<file path="config.mk">
export PLATFORM = asap7
export DESIGN_NAME = alu_rr_scheduler_flat
export DESIGN_NICKNAME = d
export VERILOG_FILES = /design/src/rtl/alu_rr_scheduler_if.sv /design/src/rtl/alu_rr_scheduler.sv /design/src/flat_wrapper.sv
export SDC_FILE = /design/constraint.sdc
export NUM_CORES = 1
export LEC_CHECK = 0
export ABC_AREA = 1
export ABC_CLOCK_PERIOD_IN_PS = 1050
export BUFFER_PORTS_ARGS = -buffer_cell BUFx2_ASAP7_75t_R
export CAP_MARGIN = 20
export CORE_MARGIN = 1
export CORE_UTILIZATION = 59
export CORNER = WC
export CTS_BUF_LIST = BUFx4_ASAP7_75t_R BUFx8_ASAP7_75t_R BUFx16f_ASAP7_75t_R
export DETAILED_ROUTE_END_ITERATION = 10
export GPL_TIMING_DRIVEN = 0
export PLACE_DENSITY = 0.89
export SETUP_SLACK_MARGIN = 30.0
export SYNTH_ARGS = -nofsm -noshare
export SYNTH_HDL_FRONTEND = slang
export SYNTH_SLANG_ARGS = --single-unit
</file>
<file path="constraint.sdc">
# times in ps, capacitances in fF
create_clock -name clk -period 1050 [get_ports clk]
set_clock_uncertainty 10 [all_clocks]
set_input_delay 52.5 -clock clk [delete_from_list [all_inputs] [get_ports clk]]
set_output_delay 52.5 -clock clk [all_outputs]
set_load 2 [all_outputs]
</file>
<file path="src/rtl/alu_rr_scheduler_if.sv">
// Request-side bus between requesting datapath blocks and the ALU scheduler.
// Per-requester fields are packed side by side, requester i at [i*W +: W].
interface alu_rr_scheduler_if #(
  parameter int NUM_REQ = 4,
  parameter int DATA_W  = 8,
  parameter int OP_W    = 4
);
  logic [NUM_REQ-1:0]        req_valid;
  logic [NUM_REQ-1:0]        req_ready;
  logic [NUM_REQ*DATA_W-1:0] req_a;
  logic [NUM_REQ*DATA_W-1:0] req_b;
  logic [NUM_REQ*OP_W-1:0]   req_op;

  modport master (output req_valid, req_a, req_b, req_op, input req_ready);
  modport slave  (input req_valid, req_a, req_b, req_op, output req_ready);
endinterface

</file>
<file path="src/rtl/alu_rr_scheduler.sv">
// Round-robin sharing of one fixed-latency ALU between NUM_REQ requesters;
// an ID tag rides a latency-matched pipe so each result returns to its owner.
module alu_rr_scheduler #(
  parameter int NUM_REQ = 4,
  parameter int DATA_W  = 8,
  parameter int OP_W    = 4,
  parameter int ALU_LAT = 2,
  parameter int CNT_W   = 16
) (
  input  logic                clk,
  input  logic                rst,
  alu_rr_scheduler_if.slave   req_bus,
  input  logic                hold,
  output logic                alu_en,
  output logic [DATA_W-1:0]   alu_a,
  output logic [DATA_W-1:0]   alu_b,
  output logic [OP_W-1:0]     alu_op,
  input  logic [DATA_W-1:0]   alu_result,
  output logic [NUM_REQ-1:0]  resp_valid,
  output logic [DATA_W-1:0]   resp_data,
  output logic                idle,
  output logic [CNT_W-1:0]    ops_done
);

  localparam int ID_W = (NUM_REQ > 1) ? $clog2(NUM_REQ) : 1;

  localparam logic [1:0] S_IDLE   = 2'd0;
  localparam logic [1:0] S_ACTIVE = 2'd1;
  localparam logic [1:0] S_DRAIN  = 2'd2;

  logic [ID_W-1:0]    r_rr_ptr;
  logic [ID_W-1:0]    r_id_p0;
  logic [ID_W-1:0]    w_win;
  logic               w_found;
  logic               w_hs;
  logic               w_inflight;
  logic [ALU_LAT-1:0] r_tag_vld_p1;
  logic [ID_W-1:0]    r_tag_id_p1 [ALU_LAT];
  logic               w_tag_last_vld;
  logic [ID_W-1:0]    w_tag_last_id;
  logic [1:0]         r_state;
  logic [1:0]         w_state_nxt;

  function automatic logic [CNT_W-1:0] sat_inc(input logic [CNT_W-1:0] v);
    return (&v) ? v : v + CNT_W'(1);
  endfunction

  // Arbitration: first valid requester at or after rr_ptr+1, wrapping
  always_comb begin
    w_found = 1'b0;
    w_win   = '0;
    for (int k = 1; k <= NUM_REQ; k++) begin
      int idx;
      idx = (int'(r_rr_ptr) + k) % NUM_REQ;
      if (!w_found && req_bus.req_valid[ID_W'(idx)]) begin
        w_found = 1'b1;
        w_win   = ID_W'(idx);
      end
    end
  end

  assign w_hs              = w_found & ~hold;
  assign req_bus.req_ready = w_hs ? (NUM_REQ'(1) << w_win) : '0;

  // Issue stage (p0): registered operands to the ALU
  always_ff @(posedge clk or posedge rst) begin
    if (rst) begin
      alu_en   <= 1'b0;
      alu_a    <= '0;
      alu_b    <= '0;
      alu_op   <= '0;
      r_id_p0  <= '0;
      r_rr_ptr <= ID_W'(NUM_REQ - 1);
    end else begin
      alu_en <= w_hs;
      if (w_hs) begin
        alu_a    <= req_bus.req_a[w_win*DATA_W +: DATA_W];
        alu_b    <= req_bus.req_b[w_win*DATA_W +: DATA_W];
        alu_op   <= req_bus.req_op[w_win*OP_W +: OP_W];
        r_id_p0  <= w_win;
        r_rr_ptr <= w_win;
      end
    end
  end

  // Tag pipe (p1): tracks which requester owns each op inside the ALU
  always_ff @(posedge clk or posedge rst) begin
    if (rst) begin
      r_tag_vld_p1 <= '0;
      for (int i = 0; i < ALU_LAT; i++) r_tag_id_p1[i] <= '0;
    end else begin
      r_tag_vld_p1[0] <= alu_en;
      r_tag_id_p1[0]  <= r_id_p0;
      for (int i = 1; i < ALU_LAT; i++) begin
        r_tag_vld_p1[i] <= r_tag_vld_p1[i-1];
        r_tag_id_p1[i]  <= r_tag_id_p1[i-1];
      end
    end
  end

  assign w_tag_last_vld = r_tag_vld_p1[ALU_LAT-1];
  assign w_tag_last_id  = r_tag_id_p1[ALU_LAT-1];

  // Response stage (p2): ops_done moves in the same cycle as resp_valid
  always_ff @(posedge clk or posedge rst) begin
    if (rst) begin
      resp_valid <= '0;
      resp_data  <= '0;
      ops_done   <= '0;
    end else begin
      resp_valid <= w_tag_last_vld ? (NUM_REQ'(1) << w_tag_last_id) : '0;
      if (w_tag_last_vld) begin
        resp_data <= alu_result;
        ops_done  <= sat_inc(ops_done);
      end
    end
  end

  assign w_inflight = alu_en | (|r_tag_vld_p1);

  always_comb begin
    w_state_nxt = r_state;
    case (r_state)
      S_IDLE:   if (w_hs) w_state_nxt = S_ACTIVE;
      S_ACTIVE: begin
        if (hold && w_inflight)      w_state_nxt = S_DRAIN;
        else if (!w_inflight && !w_hs) w_state_nxt = S_IDLE;
      end
      S_DRAIN: begin
        if (!w_inflight) w_state_nxt = S_IDLE;
        else if (!hold)  w_state_nxt = S_ACTIVE;
      end
      default:  w_state_nxt = S_IDLE;
    endcase
  end

  always_ff @(posedge clk or posedge rst) begin
    if (rst) r_state <= S_IDLE;
    else     r_state <= w_state_nxt;
  end

  assign idle = (r_state == S_IDLE) & ~w_inflight;

endmodule

</file>
<file path="src/flat_wrapper.sv">
// flat-port wrapper written by rule: the top's interface ports become plain ports
module alu_rr_scheduler_flat 
#(
  parameter int NUM_REQ = 4,
  parameter int DATA_W  = 8,
  parameter int OP_W    = 4,
  parameter int ALU_LAT = 2,
  parameter int CNT_W   = 16
)
  (clk, rst, hold, alu_en, alu_a, alu_b, alu_op, alu_result, resp_valid, resp_data, idle, ops_done, req_bus_req_valid, req_bus_req_a, req_bus_req_b, req_bus_req_op, req_bus_req_ready);
  alu_rr_scheduler_if #(.NUM_REQ(NUM_REQ), .DATA_W(DATA_W), .OP_W(OP_W)) req_bus_i ();
  input  logic clk;
  input  logic rst;
  input  logic hold;
  output logic alu_en;
  output logic [DATA_W-1:0] alu_a;
  output logic [DATA_W-1:0] alu_b;
  output logic [OP_W-1:0] alu_op;
  input  logic [DATA_W-1:0] alu_result;
  output logic [NUM_REQ-1:0] resp_valid;
  output logic [DATA_W-1:0] resp_data;
  output logic idle;
  output logic [CNT_W-1:0] ops_done;
  input wire logic [$bits(req_bus_i.req_valid)-1:0] req_bus_req_valid;
  input wire logic [$bits(req_bus_i.req_a)-1:0] req_bus_req_a;
  input wire logic [$bits(req_bus_i.req_b)-1:0] req_bus_req_b;
  input wire logic [$bits(req_bus_i.req_op)-1:0] req_bus_req_op;
  output wire logic [$bits(req_bus_i.req_ready)-1:0] req_bus_req_ready;
  assign req_bus_i.req_valid = req_bus_req_valid;
  assign req_bus_i.req_a = req_bus_req_a;
  assign req_bus_i.req_b = req_bus_req_b;
  assign req_bus_i.req_op = req_bus_req_op;
  assign req_bus_req_ready = req_bus_i.req_ready;
  alu_rr_scheduler #(.NUM_REQ(NUM_REQ), .DATA_W(DATA_W), .OP_W(OP_W), .ALU_LAT(ALU_LAT), .CNT_W(CNT_W)) u_core (.clk(clk), .rst(rst), .req_bus(req_bus_i), .hold(hold), .alu_en(alu_en), .alu_a(alu_a), .alu_b(alu_b), .alu_op(alu_op), .alu_result(alu_result), .resp_valid(resp_valid), .resp_data(resp_data), .idle(idle), .ops_done(ops_done));
endmodule
</file>
Word-level counts from Yosys, hierarchy flattened

Cells that the tools add are included.

Flip-flop bits (word level): 61
Input port bits: 95
Output and inout bits: 54
Logic and storage cells: 81

Add/subtract/negate cells: 5
Order comparisons: 4
Eq/ne operators: 5
Shifts and indexed selects: 5
Multiplexer cells: 28
Bitwise operators: 6
Reductions and logical operators: 15

Operators by type and width:

| cell                  | count |
|---|---|
| $shiftx 32x6->8       | 2 |
| $mux 2                | 9 |
| $add 16x1->16 const B | 1 |
| $lt 2x4->1 const B    | 4 |
| $reduce_and 16->1     | 1 |
| $shiftx 16x5->4       | 1 |
| $mux 1                | 12 |
| $bmux 1 s2            | 4 |
| $mux 4                | 2 |
| $shl 1x2->4 const A   | 2 |
| $pmux 2 s3            | 1 |
| $logic_and 1x1->1     | 5 |
| $logic_not 1->1       | 5 |
| $add 2x1->2 const B   | 2 |
| $add 2x2->2 const B   | 2 |
| $ne 3x1->1 const B    | 1 |
| $ne 3x3->1 const B    | 1 |
| $not 1->1             | 3 |
| $reduce_and 3->1      | 1 |
| $and 1x1->1           | 2 |
| $eq 2x1->1 const B    | 1 |
| $eq 2x2->1 const B    | 1 |
| $logic_not 2->1       | 1 |
| $ne 2x1->1 const B    | 1 |
| 3 further kinds       | 3 |

Depth between registers and ports, before layout

Word-level depth: 20
Gate-level depth with buffers: 11
Mapped depth without buffers: 11

Worst setup path before layout

OpenSTA, ideal clock, no wires.

Kind: register -> output
Start: reg u_core.r_rr_ptr[0]
End: out req_bus_req_ready[3]
Data arrival time: 493.0 ps
Required time: 987.5 ps
Setup slack: 494.5 ps
Stages on the path, launching flop included: 11
Path buffers: 2
Path through: DFFASRHQNx1 -> BUFx12f -> NOR2x1 -> OAI21x1 -> NAND2x1 -> NOR2x1 -> NAND2x1 -> NAND2x1 -> AOI21x1 -> BUFx4f -> AND3x1

Word-level cells in the longest chain between the ends: 16

Ends and longest elaborated chain:

| what                                       | RTL line                                       | RTL |
|---|---|---|
| start, declared                            | alu_rr_scheduler.sv:31                         | `logic [ID_W-1:0] r_rr_ptr;` |
| start signal, assigned                     | alu_rr_scheduler.sv:73                         | `r_rr_ptr <= ID_W'(NUM_REQ - 1);` |
| start signal, assigned                     | alu_rr_scheduler.sv:81                         | `r_rr_ptr <= w_win;` |
| $add 2x1->2                                | alu_rr_scheduler.sv:54                         | `idx = (int'(r_rr_ptr) + k) % NUM_REQ;` |
| $bmux 1 s2                                 | alu_rr_scheduler.sv:55                         | `if (!w_found && req_bus.req_valid[ID_W'(idx)]) begin` |
| $mux 1 (implied by the code) (2 in series) | alu_rr_scheduler.sv:55                         |  |
| $mux 1                                     | alu_rr_scheduler.sv:55                         |  |
| $logic_not 1->1                            | alu_rr_scheduler.sv:55                         |  |
| $logic_and 1x1->1                          | alu_rr_scheduler.sv:55                         |  |
| $mux 1                                     | alu_rr_scheduler.sv:55                         |  |
| $logic_not 1->1                            | alu_rr_scheduler.sv:55                         |  |
| $logic_and 1x1->1                          | alu_rr_scheduler.sv:55                         |  |
| $mux 1                                     | alu_rr_scheduler.sv:55                         |  |
| $logic_not 1->1                            | alu_rr_scheduler.sv:55                         |  |
| $logic_and 1x1->1                          | alu_rr_scheduler.sv:55                         |  |
| $mux 2 or $mux 1 (tied branches)           | alu_rr_scheduler.sv:55                         |  |
| $shl 1x2->4 or $and 1x1->1 (tied branches) | alu_rr_scheduler.sv:63, alu_rr_scheduler.sv:62 |  |
| $mux 4 *                                   | alu_rr_scheduler.sv:63                         | `assign req_bus.req_ready = w_hs ? (NUM_REQ'(1) << w_win) : '0;` |
| end, declared                              | flat_wrapper.sv:28                             | `output wire logic [$bits(req_bus_i.req_ready)-1:0] req_bus_req_ready;` |

Mark *: on every way between the ends. The rest lies on a longest branch, timed or not. The select of a mux whose other input is x is not followed.

Worst setup path after layout

Ends and elaborated chain as after synthesis.

==> impl_metrics.tcl <==
set metrics [dict create \
    cts-buffers-inserted 9 \
    cpMostUsedCell "NAND2x1" \
    cts_tree "built" \
    gp_congestion 0.567 \
    critPathTopFamily "simple AND/OR/NAND/NOR gates" \
    die_w_um 12.9 \
    via_per_inst 6.25 \
    slowest_delay_ps 140 \
    synth_top_cell_area_share_pct 33.1 \
    p_total_mw 0.418 \
    drive_above_1_share_pct 30.5 \
    cp_slowest_cell "DFFASRHQNx1" \
    cp_num_buf_inv 3 \
    syn2layout_area_growth_pct 28.1 \
    yosys.area_share.adder_pct 0 \
    clk_pin_slew_ps 35 \
    clk_latency_ps 92 \
    synth_comb_area_leader "compound AO/OA/AOI/OAI gates" \
    synthTopCellsByArea "DFFASRHQNx1 (33%), AOI211x1 (10%), INVx1 (9.6%)" \
    fin_crit_sh_pct 68.9 \
    finalCriticalPeriod_ps 724 \
    drt_iter0_drc 74 \
    yosys_warnings 1 \
    worst_slew_pin_slew_ps 116 \
    rrSetupSlack_ps 460 \
    ant_nets 0 \
    antenna_cells 0 \
    core-area_um2 117 \
    setup_tns_ps 0 \
    worst_ep_required_time_ps 988 \
    synth-seq-cells 61 \
    nNetsFinal 896 \
    p_leak_nw 834 \
    holdPathStages 5 \
    crit_chain "BUFx12f -> NOR2x1 -> OAI21x1 -> NAND2x1 -> NOR2x1 -> NAND2x1 -> NAND2x1 -> AOI21x1 -> BUFx4f -> AND3x1 -> BUFx2" \
    detail_route.wirelength_um 1580 \
    ys_types 27 \
    start_kind "register" \
    synth-compound-area-share_pct 29.3 \
    rsz0062_at_grt "false" \
    drv_slew 0 \
    seq_area_frac_synth_pct 33.1 \
    rows 40 \
    grtUsageTotal_pct 11.8 \
    r2r_cells 11 \
    synth_top_area_cell "DFFASRHQNx1" \
    pin_count 149 \
    hold_viol_final 0 \
    path_max_fanout 10 \
    outcome "finished, final reports clean" \
    die-area_um2 166 \
    cts_root_buffer "BUFx4" \
    synthXorXnorAreaFrac_pct 2.98 \
    grt_pass1_vias 5498 \
    avgRoutedWirePerCell_um 1.78 \
    avgSynthCellArea_um2 0.125 \
    final-setup-viol-count 0 \
    ctsHtreeMaxLevel 3 \
    overflow 0 \
    path_class "reg2out" \
    max_freq_mhz 1380 \
    final_common_cell "BUFx2" \
    syn_inst 561 \
    p_per_area_nw_per_um2 4670 \
    grt_max_degree 24 \
    cts_setup_buffers 0 \
    dp_hpwl_um 1270 \
    die_y_um 12.9 \
    irDropWorstVdd_uv 2590 \
    relSlewSlack_pct 63.7 \
    vias 5534 \
    drc 0 \
    min_from "req_bus_req_b[3]" \
    port-buffer-count 148 \
    r2r_end "u_core.alu_op[3]" \
    hold-path-endpoint "u_core.alu_b[3]" \
    crit_arrival_ps 661 \
    grt_pass1_wl_um 2530 \
    clock_path_buffers 2 \
    syn_area_um2 69.9 \
    rr_startpoint "u_core.r_rr_ptr[0]" \
    start_util_pct 59.6 \
    synthSimpleGateAreaFrac_pct 20.7 \
    dr.pass1.iters 4 \
    hp-class "in2reg" \
    cts.sinks 61 \
    cap_viol_max_count 0 \
    endpoint_kind "output port" \
    layout_common_cells "BUFx2 (187), INVx1 (152), DFFASRHQNx1 (61), TIEHIx1 (61), AOI21x1 (50)" \
]
==> kinds of logic (layout without fill, tap and decap cells) <==
group           count (synthesis)  in the layout
simple gates                  138            138
compound gates                161            161
flops                          61             61
other cells                     1             61
xor+xnor                       13             13
buf+inv                       187            372
==> metal layers <==
layer	GRT usage, %	up-vias	wire (um)
M1	-	2170	-
M2	25.6	2895	506
M3	24.2	372	792
M4	3.55	97	187
M5	4.60	0	90
M6	0	0	0
M7	0	-	0
==> timing repair <==
item / CTS / global route
hold buffers: 11 / 8
resized for setup: 0 / 0
endpoints found under the setup margin: 0 / 0
endpoints found under the hold margin: 26 / 8
==> report_power, final <==
group	leakage (nW)	total, mW	switching (mW)	internal, mW
clock network	27.1	0.0393	0.0222	0.0171
registers	136	0.0866	0.0107	0.0758
logic	671	0.292	0.185	0.107
total	834	0.418	0.217	0.200
==> worst register-to-register path, stage by stage (launching register included) <==
cell	delay, ps
DFFASRHQNx1	140
BUFx12f	53
NAND2x1	27
NAND2x1	29
NAND2x2	31
NOR2x1	29
AOI21x1	48
NAND2x2	41
BUFx2	69
AOI21x1	33
OAI21x1	20
NAND3x1	26
==> how the worst max path moves through the flow <==
| stage | startpoint | to | slack (ps) | cells after the start |
|---|---|---|---|---|
| 3_3_place_gp | u_core.r_rr_ptr[0] | req_bus_req_ready[3] | 437 | 11 |
| 6_report | u_core.r_rr_ptr[0] | req_bus_req_ready[3] | 326 | 11 |
| 4_1_cts | u_core.r_rr_ptr[0] | req_bus_req_ready[3] | 327 | 11 |
| 5_1_grt | u_core.r_rr_ptr[0] | req_bus_req_ready[3] | 302 | 11 |
| 2_1_floorplan | u_core.r_rr_ptr[0] | req_bus_req_ready[3] | 494 | 10 |
| 3_5_place_dp | u_core.r_rr_ptr[0] | req_bus_req_ready[3] | 434 | 11 |
==> synthesized netlist by cell type, drive strengths merged <==
| cell | n |
|---|---|
| BUF | 32 |
| AND3 | 14 |
| OR4 | 3 |
| NOR2 | 35 |
| INV | 155 |
| AOI21 | 50 |
| AND4 | 1 |
| XOR2 | 13 |
| AO21 | 22 |
| AND2 | 4 |
| OR3 | 1 |
| OAI21 | 47 |
| NAND2 | 53 |
| DFFASRHQN | 61 |
| AND5 | 1 |
| TIEHI | 1 |
| OA21 | 2 |
| NOR3 | 2 |
| NAND3 | 24 |
| AOI211 | 40 |
==> cell type report <==
cell class                 instances  area [um2]
tie                               61        2.67
multi-input combinational        312        37.0
clock inverter                     6       0.758
sequential                        61        23.1
clock buffer                      10        1.09
fill                             599        27.8
inverter                         155        6.84
buffer                            32        2.89
timing repair buffer             169        12.8
tap                               80        2.33
==> sequential cells by signal (all words and copies together) (netlist names), 4 cells and up <==
signal,cells
u_core.resp_data,8
u_core.alu_op,4
u_core.alu_b,8
u_core.alu_a,8
u_core.ops_done,16
u_core.resp_valid,4
==> metrics by stage <==
| step | hold slack [ps] | setup WS, ps | util [%] | std cells | area (um2) |
|---|---|---|---|---|---|
| after floorplan | 52.4 | 494 | - | 621 | 72.5 |
| after global placement | 57.9 | 437 | 73.0 | 849 | 85.6 |
| after detailed placement | 59.0 | 434 | 73.5 | 851 | 86.2 |
| after CTS | 0.207 | 327 | 75.8 | 878 | 88.9 |
| after global routing | 0.231 | 302 | 76.3 | 886 | 89.4 |
| final | 3.38 | 326 | 76.3 | 886 | 89.4 |
Power figures use the tool's default switching activity.
